==> config.mk <==
export PLATFORM = asap7
export DESIGN_NAME = jk_reg_bank
export DESIGN_NICKNAME = d
export VERILOG_FILES = /design/src/rtl/jk_reg_pkg.sv /design/src/rtl/jk_bit_cell.sv /design/src/rtl/jk_reg_bank.sv
export SDC_FILE = /design/constraint.sdc
export NUM_CORES = 1
export LEC_CHECK = 0
export BUFFER_PORTS_ARGS = -buffer_cell BUFx2_ASAP7_75t_R
export CAP_MARGIN = 10
export CORE_MARGIN = 2.5
export CORE_UTILIZATION = 45
export CORNER = WC
export CTS_BUF_LIST = BUFx16f_ASAP7_75t_R
export DETAILED_ROUTE_END_ITERATION = 10
export PLACE_DENSITY = 0.75
export SETUP_SLACK_MARGIN = 40.0
export SYNTH_ARGS = -nofsm -noshare
export SYNTH_HDL_FRONTEND = slang
export SYNTH_SLANG_ARGS = --single-unit
export TNS_END_PERCENT = 30
==> constraint.sdc <==
# times in ps, capacitances in fF
create_clock -name clk -period 545 [get_ports clk]
set_input_delay 27.25 -clock clk [delete_from_list [all_inputs] [get_ports clk]]
set_output_delay 27.25 -clock clk [all_outputs]
set_load 1 [all_outputs]
==> src/rtl/jk_reg_pkg.sv <==
// Package jk_reg_pkg
//  Shared types and constants for the JK register bank.
//  - jk_mode_t    : bank operating mode (HOLD, JK, LOAD, COUNT)
//  - JK_ACT_*     : per-bit {j,k} action encodings used by jk_bit_cell
package jk_reg_pkg;

  typedef enum logic [1:0] {
    JK_HOLD  = 2'b00,
    JK_JK    = 2'b01,
    JK_LOAD  = 2'b10,
    JK_COUNT = 2'b11
  } jk_mode_t;

  localparam logic [1:0] JK_ACT_HOLD   = 2'b00;
  localparam logic [1:0] JK_ACT_CLEAR  = 2'b01;
  localparam logic [1:0] JK_ACT_SET    = 2'b10;
  localparam logic [1:0] JK_ACT_TOGGLE = 2'b11;

endpackage

==> src/rtl/jk_bit_cell.sv <==
// Module jk_bit_cell
//  A single JK flip-flop with synchronous active-low reset and clock enable.
//  Ports:
//    clk     in  rising-edge clock
//    rst_n   in  synchronous reset, active-low (loads rst_val)
//    en      in  clock enable; 0 holds state
//    j, k    in  JK inputs: 00 hold, 01 clear, 10 set, 11 toggle
//    rst_val in  value loaded on reset
//    q       out flip-flop state
module jk_bit_cell
  import jk_reg_pkg::*;
(
  input  logic clk,
  input  logic rst_n,
  input  logic en,
  input  logic j,
  input  logic k,
  input  logic rst_val,
  output logic q
);

  logic q_reg;

  always_ff @(posedge clk) begin
    if (!rst_n) begin
      q_reg <= rst_val;
    end else if (en) begin
      case ({j, k})
        JK_ACT_HOLD:   q_reg <= q_reg;
        JK_ACT_CLEAR:  q_reg <= 1'b0;
        JK_ACT_SET:    q_reg <= 1'b1;
        JK_ACT_TOGGLE: q_reg <= ~q_reg;
      endcase
    end
  end

  assign q = q_reg;

endmodule

==> src/rtl/jk_reg_bank.sv <==
// Module jk_reg_bank
//  WIDTH-bit bank of JK flip-flops with a mode select: HOLD, per-bit JK,
//  parallel LOAD, or synchronous up/down COUNT built from JK toggle terms.
//  Optional macro JKREG_SATURATE_EN: when defined, COUNT mode stops at the
//  terminal count (all-ones up / zero down) instead of wrapping.
//  Ports:
//    clk      in   rising-edge clock
//    rst_n    in   synchronous reset, active-low (q <= RESET_VAL)
//    en       in   global enable; 0 holds all state
//    mode     in   00 HOLD, 01 JK, 10 LOAD, 11 COUNT
//    j, k     in   per-bit JK inputs (JK mode)
//    d        in   parallel load data (LOAD mode)
//    up       in   count direction, 1 = up (COUNT mode)
//    q        out  register state
//    qb       out  ~q, combinational
//    tc       out  terminal count, combinational
//    changed  out  registered; high one cycle after any q bit changed
module jk_reg_bank
  import jk_reg_pkg::*;
#(
  parameter int                 WIDTH     = 4,
  parameter logic [WIDTH-1:0]   RESET_VAL = '0
) (
  input  logic             clk,
  input  logic             rst_n,
  input  logic             en,
  input  logic [1:0]       mode,
  input  logic [WIDTH-1:0] j,
  input  logic [WIDTH-1:0] k,
  input  logic [WIDTH-1:0] d,
  input  logic             up,
  output logic [WIDTH-1:0] q,
  output logic [WIDTH-1:0] qb,
  output logic             tc,
  output logic             changed
);

  jk_mode_t         mode_sel;
  logic [WIDTH-1:0] q_bits;
  logic [WIDTH-1:0] j_cell;
  logic [WIDTH-1:0] k_cell;
  logic [WIDTH-1:0] toggle_raw;
  logic [WIDTH-1:0] toggle;
  logic [WIDTH-1:0] q_next;
  // ones_below[i] / zeros_below[i]: all bits below i are 1 / 0.
  // Index WIDTH covers the whole word and doubles as the terminal-count term.
  logic [WIDTH:0]   ones_below;
  logic [WIDTH:0]   zeros_below;
  logic             changed_reg;

  assign mode_sel       = jk_mode_t'(mode);
  assign ones_below[0]  = 1'b1;
  assign zeros_below[0] = 1'b1;

  genvar gi;
  generate
    for (gi = 0; gi < WIDTH; gi++) begin : g_bit
      assign ones_below[gi+1]  = ones_below[gi] & q_bits[gi];
      assign zeros_below[gi+1] = zeros_below[gi] & ~q_bits[gi];
      assign toggle_raw[gi]    = up ? ones_below[gi] : zeros_below[gi];

      jk_bit_cell u_cell (
        .clk     (clk),
        .rst_n   (rst_n),
        .en      (en),
        .j       (j_cell[gi]),
        .k       (k_cell[gi]),
        .rst_val (RESET_VAL[gi]),
        .q       (q_bits[gi])
      );
    end
  endgenerate

  assign tc = en & (mode_sel == JK_COUNT) &
              (up ? ones_below[WIDTH] : zeros_below[WIDTH]);

`ifdef JKREG_SATURATE_EN
  // At the terminal count all toggles are masked, so the bank sits still.
  assign toggle = toggle_raw & {WIDTH{~tc}};
`else
  assign toggle = toggle_raw;
`endif

  // Map the bank mode onto per-cell JK inputs.
  always_comb begin
    j_cell = '0;
    k_cell = '0;
    case (mode_sel)
      JK_HOLD: begin
        j_cell = '0;
        k_cell = '0;
      end
      JK_JK: begin
        j_cell = j;
        k_cell = k;
      end
      JK_LOAD: begin
        j_cell = d;
        k_cell = ~d;
      end
      JK_COUNT: begin
        j_cell = toggle;
        k_cell = toggle;
      end
    endcase
  end

  // JK characteristic equation, mirrored here so the bank can see the next
  // state for the change flag without the cells exporting it.
  assign q_next = (j_cell & ~q_bits) | (~k_cell & q_bits);

  always_ff @(posedge clk) begin
    if (!rst_n) begin
      changed_reg <= 1'b0;
    end else begin
      changed_reg <= en && (q_next != q_bits);
    end
  end

  assign q       = q_bits;
  assign qb      = ~q_bits;
  assign changed = changed_reg;

endmodule

==> results.md, run 1 <==
- Status: finished, final reports clean
- Placed cell count: 126
- Die area: 90.1 sq um
- FILL cells: 112
- Hold WC Path Type: in -> reg
- Layout cell share with drive strength beyond 1: 0.490
- Slew HR: 0.459
- Hold Vio Cnt, Final: 0
- Io pins: 28
- Hold_sp: rst_n
- R2r endpoint: g_bit[3].u_cell.q
- Worst r2r src: g_bit[0].u_cell.q
- Largest family of logic cells by synthesized area: compound AO/OA/AOI/OAI gates
- Mean Syn Cell Area: 0.116 sq um
- Post-Layout Cell Count: 130
- Final setup fails: 0
- WS Path Type: reg -> out
- Post-synthesis simple-gate area fraction: 0.205
- Pin count of the biggest net entering global routing: 12
- RSZ-0062 raised after global routing: false
- Fin worst setup slack: 122 ps
- IO Port Bufs: 27
- DR vias: 755
- Synth warn: 1
- Gpl congestion: 0.466
- PwrDens: 5090 mW/mm^2
- Vias per cell: 5.81
- CTS buffer count: 3
- Post-CTS setup buffers: 0
- Area Overhead vs Synth: 30.7%
- Die height: 9.49 um
- WP data required: 518 ps
- Fin nets: 119
- Post-DRT Antenna Nets: 0
- Sum Neg Setup Slack: 0 ps
- Arr. time, crit path: 396 ps
- Global-route wire length before repair: 341 um
- Drt drc: 0
- Ant. Diodes: 0
- # hold bufs at CTS: 0
- Syn Nets: 96
- Vias in the first global route: 728
- Fin. max-slew vios: 0
- CP startpoint: g_bit[0].u_cell.q
- CORE AREA: 17.9 sq um
- Synthesized cell area: 9.08 sq um
- Startpoint Class: flop
- Max VDD drop: 2660 uV
- Yosys reg bits: 5
- CTS tree: done
- Max Freq: 2370 MHz
- H-tree Lvls: 1
- CTS root buffer: BUFx16f
- Clock skew: 1.01 ps
- Site Rows: 15
- DRT Pass-1 Iters: 2
- Gr ovfl total: 0
- Hold Path End: g_bit[2].u_cell.q
- Max reg flops: 4
- GRT Total Usage: 0.0302
- Post-CTS sizing: 0
- Hold Crit Depth: 2
- Sinks on the clock net: 5
- Crit path time final: 423 ps
- Routed WL per cell: 1.68 um
- Drt total wl: 218 um
- Flop-to-flop setup slack: 184 ps
- Initial DRC count: 10
- Seq/Total Area, Yosys: 0.161
- XOR/XNOR Fraction of Synth Area: 0
- Most common cell after layout, fill and taps aside: BUFx2
- Final worst path period share: 0.776
- CP Capture Type: primary output
- Die W: 9.49 um
- Maxcap violations: 0
- Worst-path clk slew: 10 ps
- DPL Wire Length: 192 um
- Mapped Cells: 78
- Commonest cells after routing, fill and taps aside: BUFx2 (27), INVx1 (10), AO21x1 (8)
- Register-to-Register Path Depth: 5
- CTS Buffer Depth: 2
- Initial Utilization: 0.506
- Pleak: 0.141 uW
- Adder-Cell Fraction of Synth Area: 0
- Crit Path Max Fanout: 9
- Post-synthesis compound-gate area fraction: 0.437
- DP Worst Slack: 172 ps
- Count of cell types in the netlist: 28
- Worst Max-Slew Pin Slew: 173 ps
- Insertion delay to the later sink of the worst-skew pair: 47 ps
==> area by class of cell <==
type                       count  area (sq um)  area share
timing repair buffer          27          1.97       0.166
sequential                     5          1.46       0.123
tap                           30         0.875      0.0737
clock buffer                   3         0.962      0.0811
multi-input combinational     51          5.83       0.491
inverter                      13         0.729      0.0614
clock inverter                 1        0.0437     0.00369
==> critical path, cell delays in order, from the launching register on <==
cell	delay, ps
DFFHQNx1	145
AND4x2	74
AND2x2	32
AO21x1	22
AND4x1	45
BUFx2	30
==> how the worst max path moves through the flow <==
stage / end / slack, ps / cells after the start
after floorplan: changed / 213 / 6
after CTS: tc / 122 / 5
after global routing: tc / 109 / 5
final: tc / 122 / 5
after detailed placement: tc / 172 / 5
after global placement: tc / 177 / 5
==> cells in the mapped netlist <==
library cell	count	share of area
AND2x2	4	0.039
AND3x1	3	0.029
AND4x1	2	0.022
AND4x2	1	0.013
AO21x1	8	0.077
AO221x1	3	0.048
AO22x1	3	0.043
AOI211x1	2	0.039
AOI21x1	1	0.013
AOI221x1	1	0.022
BUFx12f	1	0.029
BUFx2	5	0.040
BUFx3	1	0.0096
BUFx8	2	0.039
DFFHQNx1	5	0.16
INVx1	9	0.043
INVx2	2	0.013
INVx3	1	0.0080
INVx8	1	0.016
NAND2x1	2	0.019
NAND3x1	2	0.035
OA211x2	6	0.077
OA21x2	2	0.022
OA31x2	1	0.024
OAI21x1	3	0.039
OAI22x1	2	0.032
OR2x2	1	0.0096
OR3x1	4	0.039
==> power by group <==
group          internal [uW]  switching (uW)  total, uW  leakage, uW
Sequential              9.70            1.32       11.0       0.0137
Combinational           7.36            6.21       13.7        0.106
Clock                   29.8            5.85       35.7       0.0216
==> per-layer routing <==
metal  GRT usage  vias to the layer above  wire length, um
M1             -                      324                -
M2        0.0497                      375               69
M3        0.0545                       42               91
M4        0.0308                       14               41
M5        0.0147                        0               14
M6             0                        0                0
M7             0                        -                0
==> logic make-up after synthesis <==
group	Yosys count
flops	5
buf+inv	22
simple gates	19
compound gates	32
==> metrics by stage <==
step	area, sq um	hold WS, ps	power (uW)	utilization
6_report	11.9	18.3	60.4	0.662
5_1_grt	11.9	19.5	62.1	0.662
3_3_place_gp	10.9	67.7	24.9	0.606
3_5_place_dp	10.9	68.0	25.0	0.606
4_1_cts	11.9	18.4	60.9	0.662
2_1_floorplan	9.08	32.2	22.5	-
No activity file was read; power rests on OpenSTA's default activity.
==> run 2: changes to the inputs <==
Clock period 545 ps to 416 ps, I/O delays scaled along.
==> run 2 against run 1 <==
  * Combinational power is 39% higher
  * Register-to-register slack worse by 100 ps
  * First-iteration DRC count grew to 2.9 times the previous value
  * Global-route usage is 0.14 points higher
  * Sequential power is 29% higher
  * Cell count is 3.1% higher
  * Final area is 2.6% higher
  * Die area stayed put
  * Clock skew is 0.30 ps higher
  * Hold slack worse by 7.7 ps
==> results.md, run 2 (synthesis gave the netlist of run 1 again) <==
- M2 Resource Use GR: 0.0497 (about the same)
- Worst Max-Slew Pin Slew: 83.1 ps (-90.2 ps)
- Final setup fails: 0 (unchanged)
- Clock skew: 1.31 ps (+0.300 ps)
- Post-DRT Antenna Nets: 0 (unchanged)
- Drt drc: 0 (unchanged)
- DPL Wire Length: 203 um (+5.7%)
- Startpoint Class: flop
- Fin. max-slew vios: 0 (unchanged)
- Commonest cells after routing, fill and taps aside: BUFx2 (31), INVx1 (10), AO21x1 (8)
- CTS buffer count: 3 (unchanged)
- Area Overhead vs Synth: 34.0%
- Maxcap violations: 0 (unchanged)
- Max reg flops: 4 (unchanged)
- DRT Pass-1 Iters: 2 (unchanged)
- Die height: 9.49 um (unchanged)
- Final worst path period share: 0.887
- Initial Utilization: 0.506 (unchanged)
- CTS Buffer Depth: 2 (unchanged)
- Global-route wire length before repair: 352 um (+3.2%)
- Vias per cell: 5.96 (+2.5%)
- Gpl congestion: 0.485 (+4.0%)
- Sum Neg Setup Slack: 0 ps (unchanged)
- IO Port Bufs: 27 (unchanged)
- Arr. time, crit path: 348 ps (-47 ps)
- Hold Vio Cnt, Final: 0 (unchanged)
- Layout cell share with drive strength beyond 1: 0.519 (+0.0292)
- Crit Path Max Fanout: 6 (-3)
- M3 Use GR: 0.0573 (+0.00274)
- Critical Path Max Stage Delay: 110 ps (-35 ps)
- WP data required: 395 ps (-123 ps)
- Gr ovfl total: 0 (unchanged)
- CP bufs+invs: 1 (unchanged)
- Pleak: 0.146 uW (+3.6%)
- # hold bufs at CTS: 0 (unchanged)
- Die area: 90.1 sq um (unchanged)
- Worst-path clk slew: 10 ps (about the same)
- Vias in the first global route: 759 (+4.3%)
- Status: finished, final reports clean
- Routed WL per cell: 1.77 um (+5.5%)
- Sinks on the clock net: 5 (unchanged)
- PwrDens: 6600 mW/mm^2 (+30%)
- Pin count of the biggest net entering global routing: 12 (unchanged)
- Post-DP Area: 10.9 sq um (+0.67%)
- Die W: 9.49 um (unchanged)
- Most common cell after layout, fill and taps aside: BUFx2
- Crit path time final: 369 ps
- Multi-input logic area: 5.83 sq um (unchanged)
- CTS tree: done
- Worst path cell trace: AND4x2, AND2x2, AO21x1, AND4x1, BUFx2
- Flop-to-flop setup slack: 85 ps (-100 ps)
- Hold WC Path Type: in -> reg
- RSZ-0062 raised after global routing: false
- Gr busiest metal: M3
- CTS root buffer: BUFx16f
- Fin nets: 123 (+3.4%)
- Max Freq: 2710 MHz
- Post-route cell area: 12.2 sq um (+2.6%)
- Site Rows: 15 (unchanged)
- Max VDD drop: 3860 uV (+45%)
- Total power draw: 80.3 uW (+33%)
- Drt total wl: 237 um (+8.7%)
- WS Path Type: reg -> out
- FILL cells: 112 (unchanged)
- Initial DRC count: 29 (+19)
- Io pins: 28 (unchanged)
- GRT Total Usage: 0.0316 (+0.00140)
- CORE AREA: 17.9 sq um (unchanged)
- Ant. Diodes: 0 (unchanged)
- CP Capture Type: primary output
- GRT M4 Usage: 0.0295 (-0.00136)
- H-tree Lvls: 1 (unchanged)
- Slew HR: 0.740 (+0.282)
- Crit-path leading delay family: simple AND/OR/NAND/NOR gates
- Insertion delay to the later sink of the worst-skew pair: 47 ps (about the same)
- DR vias: 798 (+5.7%)
- Slowest CP cell: DFFHQNx2
- Sequential cell area: 1.47 sq um (+1.0%)
-- run 2: cell count changes in the layout (fill, tap and decap cells not counted), sizes merged --
cell | before | now
BUF | 30 | 34
-- run 2: layout make-up --
type                            instances  share of cell area
Tap cell                               30              0.0719
Inverter                               13              0.0599
Sequential cell                         5               0.121
Multi-Input combinational cell         51               0.479
Clock buffer                            3              0.0790
Clock inverter                          1             0.00359
Timing Repair Buffer                   31               0.186
-- run 2: power breakdown --
| group | internal [uW] | switching (uW) |
|---|---|---|
| Clock | 39.1 | 7.98 |
| Combinational | 10.1 | 8.76 |
| Sequential | 12.8 | 1.47 |
| Total | 62.0 | 18.2 |
-- run 2: final timing paths --
| kind | startpoint | to | cells past startpoint |
|---|---|---|---|
| setup / recovery | g_bit[0].u_cell.q | tc | 5 |
| hold / removal | rst_n | g_bit[2].u_cell.q | 2 |
| setup reg to reg | g_bit[0].u_cell.q | changed | 6 |
| hold reg to reg | g_bit[3].u_cell.q | g_bit[3].u_cell.q | 1 |
-- run 2: what timing repair did --
action,in CTS,in global routing
gates resized for setup,1,0
setup buffers,0,3
endpoints found under the setup margin,1,1
-- run 2: routing by layer --
metal,part of all wire,routed length (um),vias up
M1,-,-,332
M2,0.30,72,390
M3,0.43,101,59
M4,0.18,43,17
M5,0.080,19,0
M6,0,0,0
M7,0,0,-
-- run 2: stage by stage --
stage / hold slack, ps / setup WS (ps) / util / std cells
after floorplan: 25.8 / 84.0 / - / 78
after global placement: 59.8 / 72.3 / 0.610 / 127
after detailed placement: 60.2 / 69.3 / 0.610 / 127
after CTS: 10.4 / 41.5 / 0.667 / 131
after global routing: 12.0 / 40.6 / 0.679 / 134
final: 10.6 / 46.9 / 0.679 / 134
==> run 3: changes to the inputs <==
Settings changed: BUFFER_PORTS_ARGS -buffer_cell BUFx2_ASAP7_75t_R to -buffer_cell BUFx3_ASAP7_75t_R, MAX_ROUTING_LAYER set to M5.
==> run 3 against run 2 <==
  * Hold slack got worse by 4.4 ps
  * Setup slack improved by 4.0 ps
  * Clock power fell by 0.8%
==> results.md, run 3 (synthesis gave the netlist of run 1 again) <==
- Hold slack: 6.24 ps (-4.36 ps)
- CTS tree: done
- Initial DRC count: 23 (-21%)
- Internal: 63.5 uW (+2.5%)
- CP Capture Type: primary output
- Sinks on the clock net: 5 (unchanged)
- Die area: 90.1 sq um (unchanged)
- DPL Wire Length: 207 um (+2.1%)
- Clock share of power: 0.572 (-0.014)
- Hold_sp: rst_n
- Crit Path Max Fanout: 4 (-2)
- Global-route wire length before repair: 365 um (+3.7%)
- Max VDD drop: 5720 uV (+48%)
- CTS root buffer: BUFx16f
- Sum Neg Setup Slack: 0 ps (unchanged)
- Total power draw: 81.6 uW (+1.6%)
- Final worst path period share: 0.878 (-0.00957)
- Vias per cell: 5.83 (-2.1%)
- Status: finished, final reports clean
- Site Rows: 15 (unchanged)
- Placed cell count: 127 (unchanged)
- CTS buffer count: 3 (unchanged)
- Routed WL per cell: 1.77 um (about the same)
- Clock skew: 1.11 ps (-0.204 ps)
- Startpoint Class: flop
- R2r endpoint: changed
- Maxcap violations: 0 (unchanged)
- Slew HR: 0.739 (-0.00112)
- RSZ-0062 raised after global routing: false
- Fin. max-slew vios: 0 (unchanged)
- Worst r2r src: g_bit[0].u_cell.q
- Crit path time final: 365 ps (-3.98 ps)
- Layout cell share with drive strength beyond 1: 0.524 (+0.00458)
- Register-to-Register Path Depth: 5 (-1)
- Fin worst setup slack: 50.8 ps (+3.98 ps)
- WS Path Type: reg -> out
- Hold Vio Cnt, Final: 0 (unchanged)
- Final setup fails: 0 (unchanged)
- DR vias: 787 (-1.4%)
- Hold Path End: g_bit[2].u_cell.q
- Routed wl M4: 39 um (-9.3%)
- Gr ovfl total: 0 (unchanged)
- Die W: 9.49 um (unchanged)
- Post-DRT Antenna Nets: 0 (unchanged)
- M2 WL: 73 um (+1.4%)
- Initial Utilization: 0.506 (unchanged)
- Vias in the first global route: 775 (+2.1%)
- Drt drc: 0 (unchanged)
- Io pins: 28 (unchanged)
- M3 routed WL: 106 um (+5.0%)
- IO Port Bufs: 27 (unchanged)
- Switching Share: 0.220 (-0.00659)
- Insertion delay to the later sink of the worst-skew pair: 47 ps (about the same)
- GRT Total Usage: 0.0426 (+0.0110)
- Arr. time, crit path: 344 ps (-4 ps)
- WP data required: 395 ps (about the same)
- Most common cell after layout, fill and taps aside: BUFx3
- Gpl congestion: 0.511 (+5.3%)
- Drt total wl: 239 um (+0.84%)
- Max reg flops: 4 (unchanged)
- Max Used Layer: M5
- CTS Buffer Depth: 2 (unchanged)
- PwrDens: 6460 mW/mm^2 (-2.1%)
- Ant. Diodes: 0 (unchanged)
- Hold WC Path Type: in -> reg
- CORE AREA: 17.9 sq um (unchanged)
- Post-Layout Cell Count: 135 (+0.75%)
- Worst Max-Slew Pin Slew: 83.4 ps (+0.358 ps)
- Sequential share of power: 0.173 (-0.004)
- Pin count of the biggest net entering global routing: 12 (unchanged)
- Pleak: 0.163 uW (+11%)
- Fin nets: 124 (+0.81%)
- Die height: 9.49 um (unchanged)
- Comb pwr share: 0.255 (+0.019)
- Worst-path clk slew: 10 ps (about the same)
- H-tree Lvls: 1 (unchanged)
- Flop-to-flop setup slack: 63 ps (-21 ps)
- Max Freq: 2740 MHz (+1.1%)
- DRT Pass-1 Iters: 2 (unchanged)
- Hold Crit Depth: 2 (unchanged)
- Area Overhead vs Synth: 39.2%
- DP Worst Slack: 66.3 ps (-3.04 ps)
- Net load switching power: 18.0 uW (-1.3%)
- Commonest cells after routing, fill and taps aside: BUFx3 (27), INVx1 (10), AO21x1 (8)
## run 3: cell types whose count changed in the layout (fill, tap and decap cells not counted), sizes merged
cell / change
BUF: +1
## run 3: how the worst max path moves through the flow
stage,startpoint,to,slack (ps),cells past startpoint
4_1_cts,g_bit[2].u_cell.q,tc,46,5
6_report,g_bit[0].u_cell.q,tc,51,5
3_3_place_gp,g_bit[0].u_cell.q,tc,74,5
5_1_grt,g_bit[1].u_cell.q,tc,43,5
3_5_place_dp,g_bit[0].u_cell.q,tc,66,5
2_1_floorplan,g_bit[0].u_cell.q,changed,84,6
## run 3: final cells by class
cell class / instances / area, sq um
fill: 110 / 5.29
multi-input combinational: 51 / 5.83
sequential: 5 / 1.47
tap: 30 / 0.875
timing repair buffer: 32 / 2.73
clock inverter: 1 / 0.0437
clock buffer: 3 / 0.962
inverter: 13 / 0.729
## run 3: per-layer routing
metal  GRT usage  up-vias
M7             -        -
M6             -        0
M5        0.0211        0
M4        0.0304       20
M3        0.0576       38
M2        0.0543      395
M1             -      334
## run 3: critical path: stages (launching register included)
cell and delay, ps:
DFFHQNx2 106, AND4x2 62, AND2x2 32, AO21x1 24, AND4x1 45, BUFx3 27
## run 3: power by group through the flow
stage	sequential (uW)	combinational (uW)	clock, uW
global route	14.2	21.9	47.5
finish	14.1	20.8	46.7
detailed placement	14.5	20.0	0
global placement	14.5	19.8	0
CTS	14.2	20.4	47.2
floorplan	14.1	15.4	0
## run 3: metrics by stage
| step | instance area (sq um) | utilization |
|---|---|---|
| finish | 12.6 | 0.705 |
| global route | 12.6 | 0.705 |
| CTS | 12.5 | 0.697 |
| detailed placement | 11.3 | 0.632 |
| global placement | 11.3 | 0.632 |
| floorplan | 9.08 | - |
## run 3: timing repair
item	in CTS	in global routing
gates resized for setup	1	0
hold buffers	0	0
pin swaps	0	1
setup endpoints to repair	1	1
setup buffers	2	2
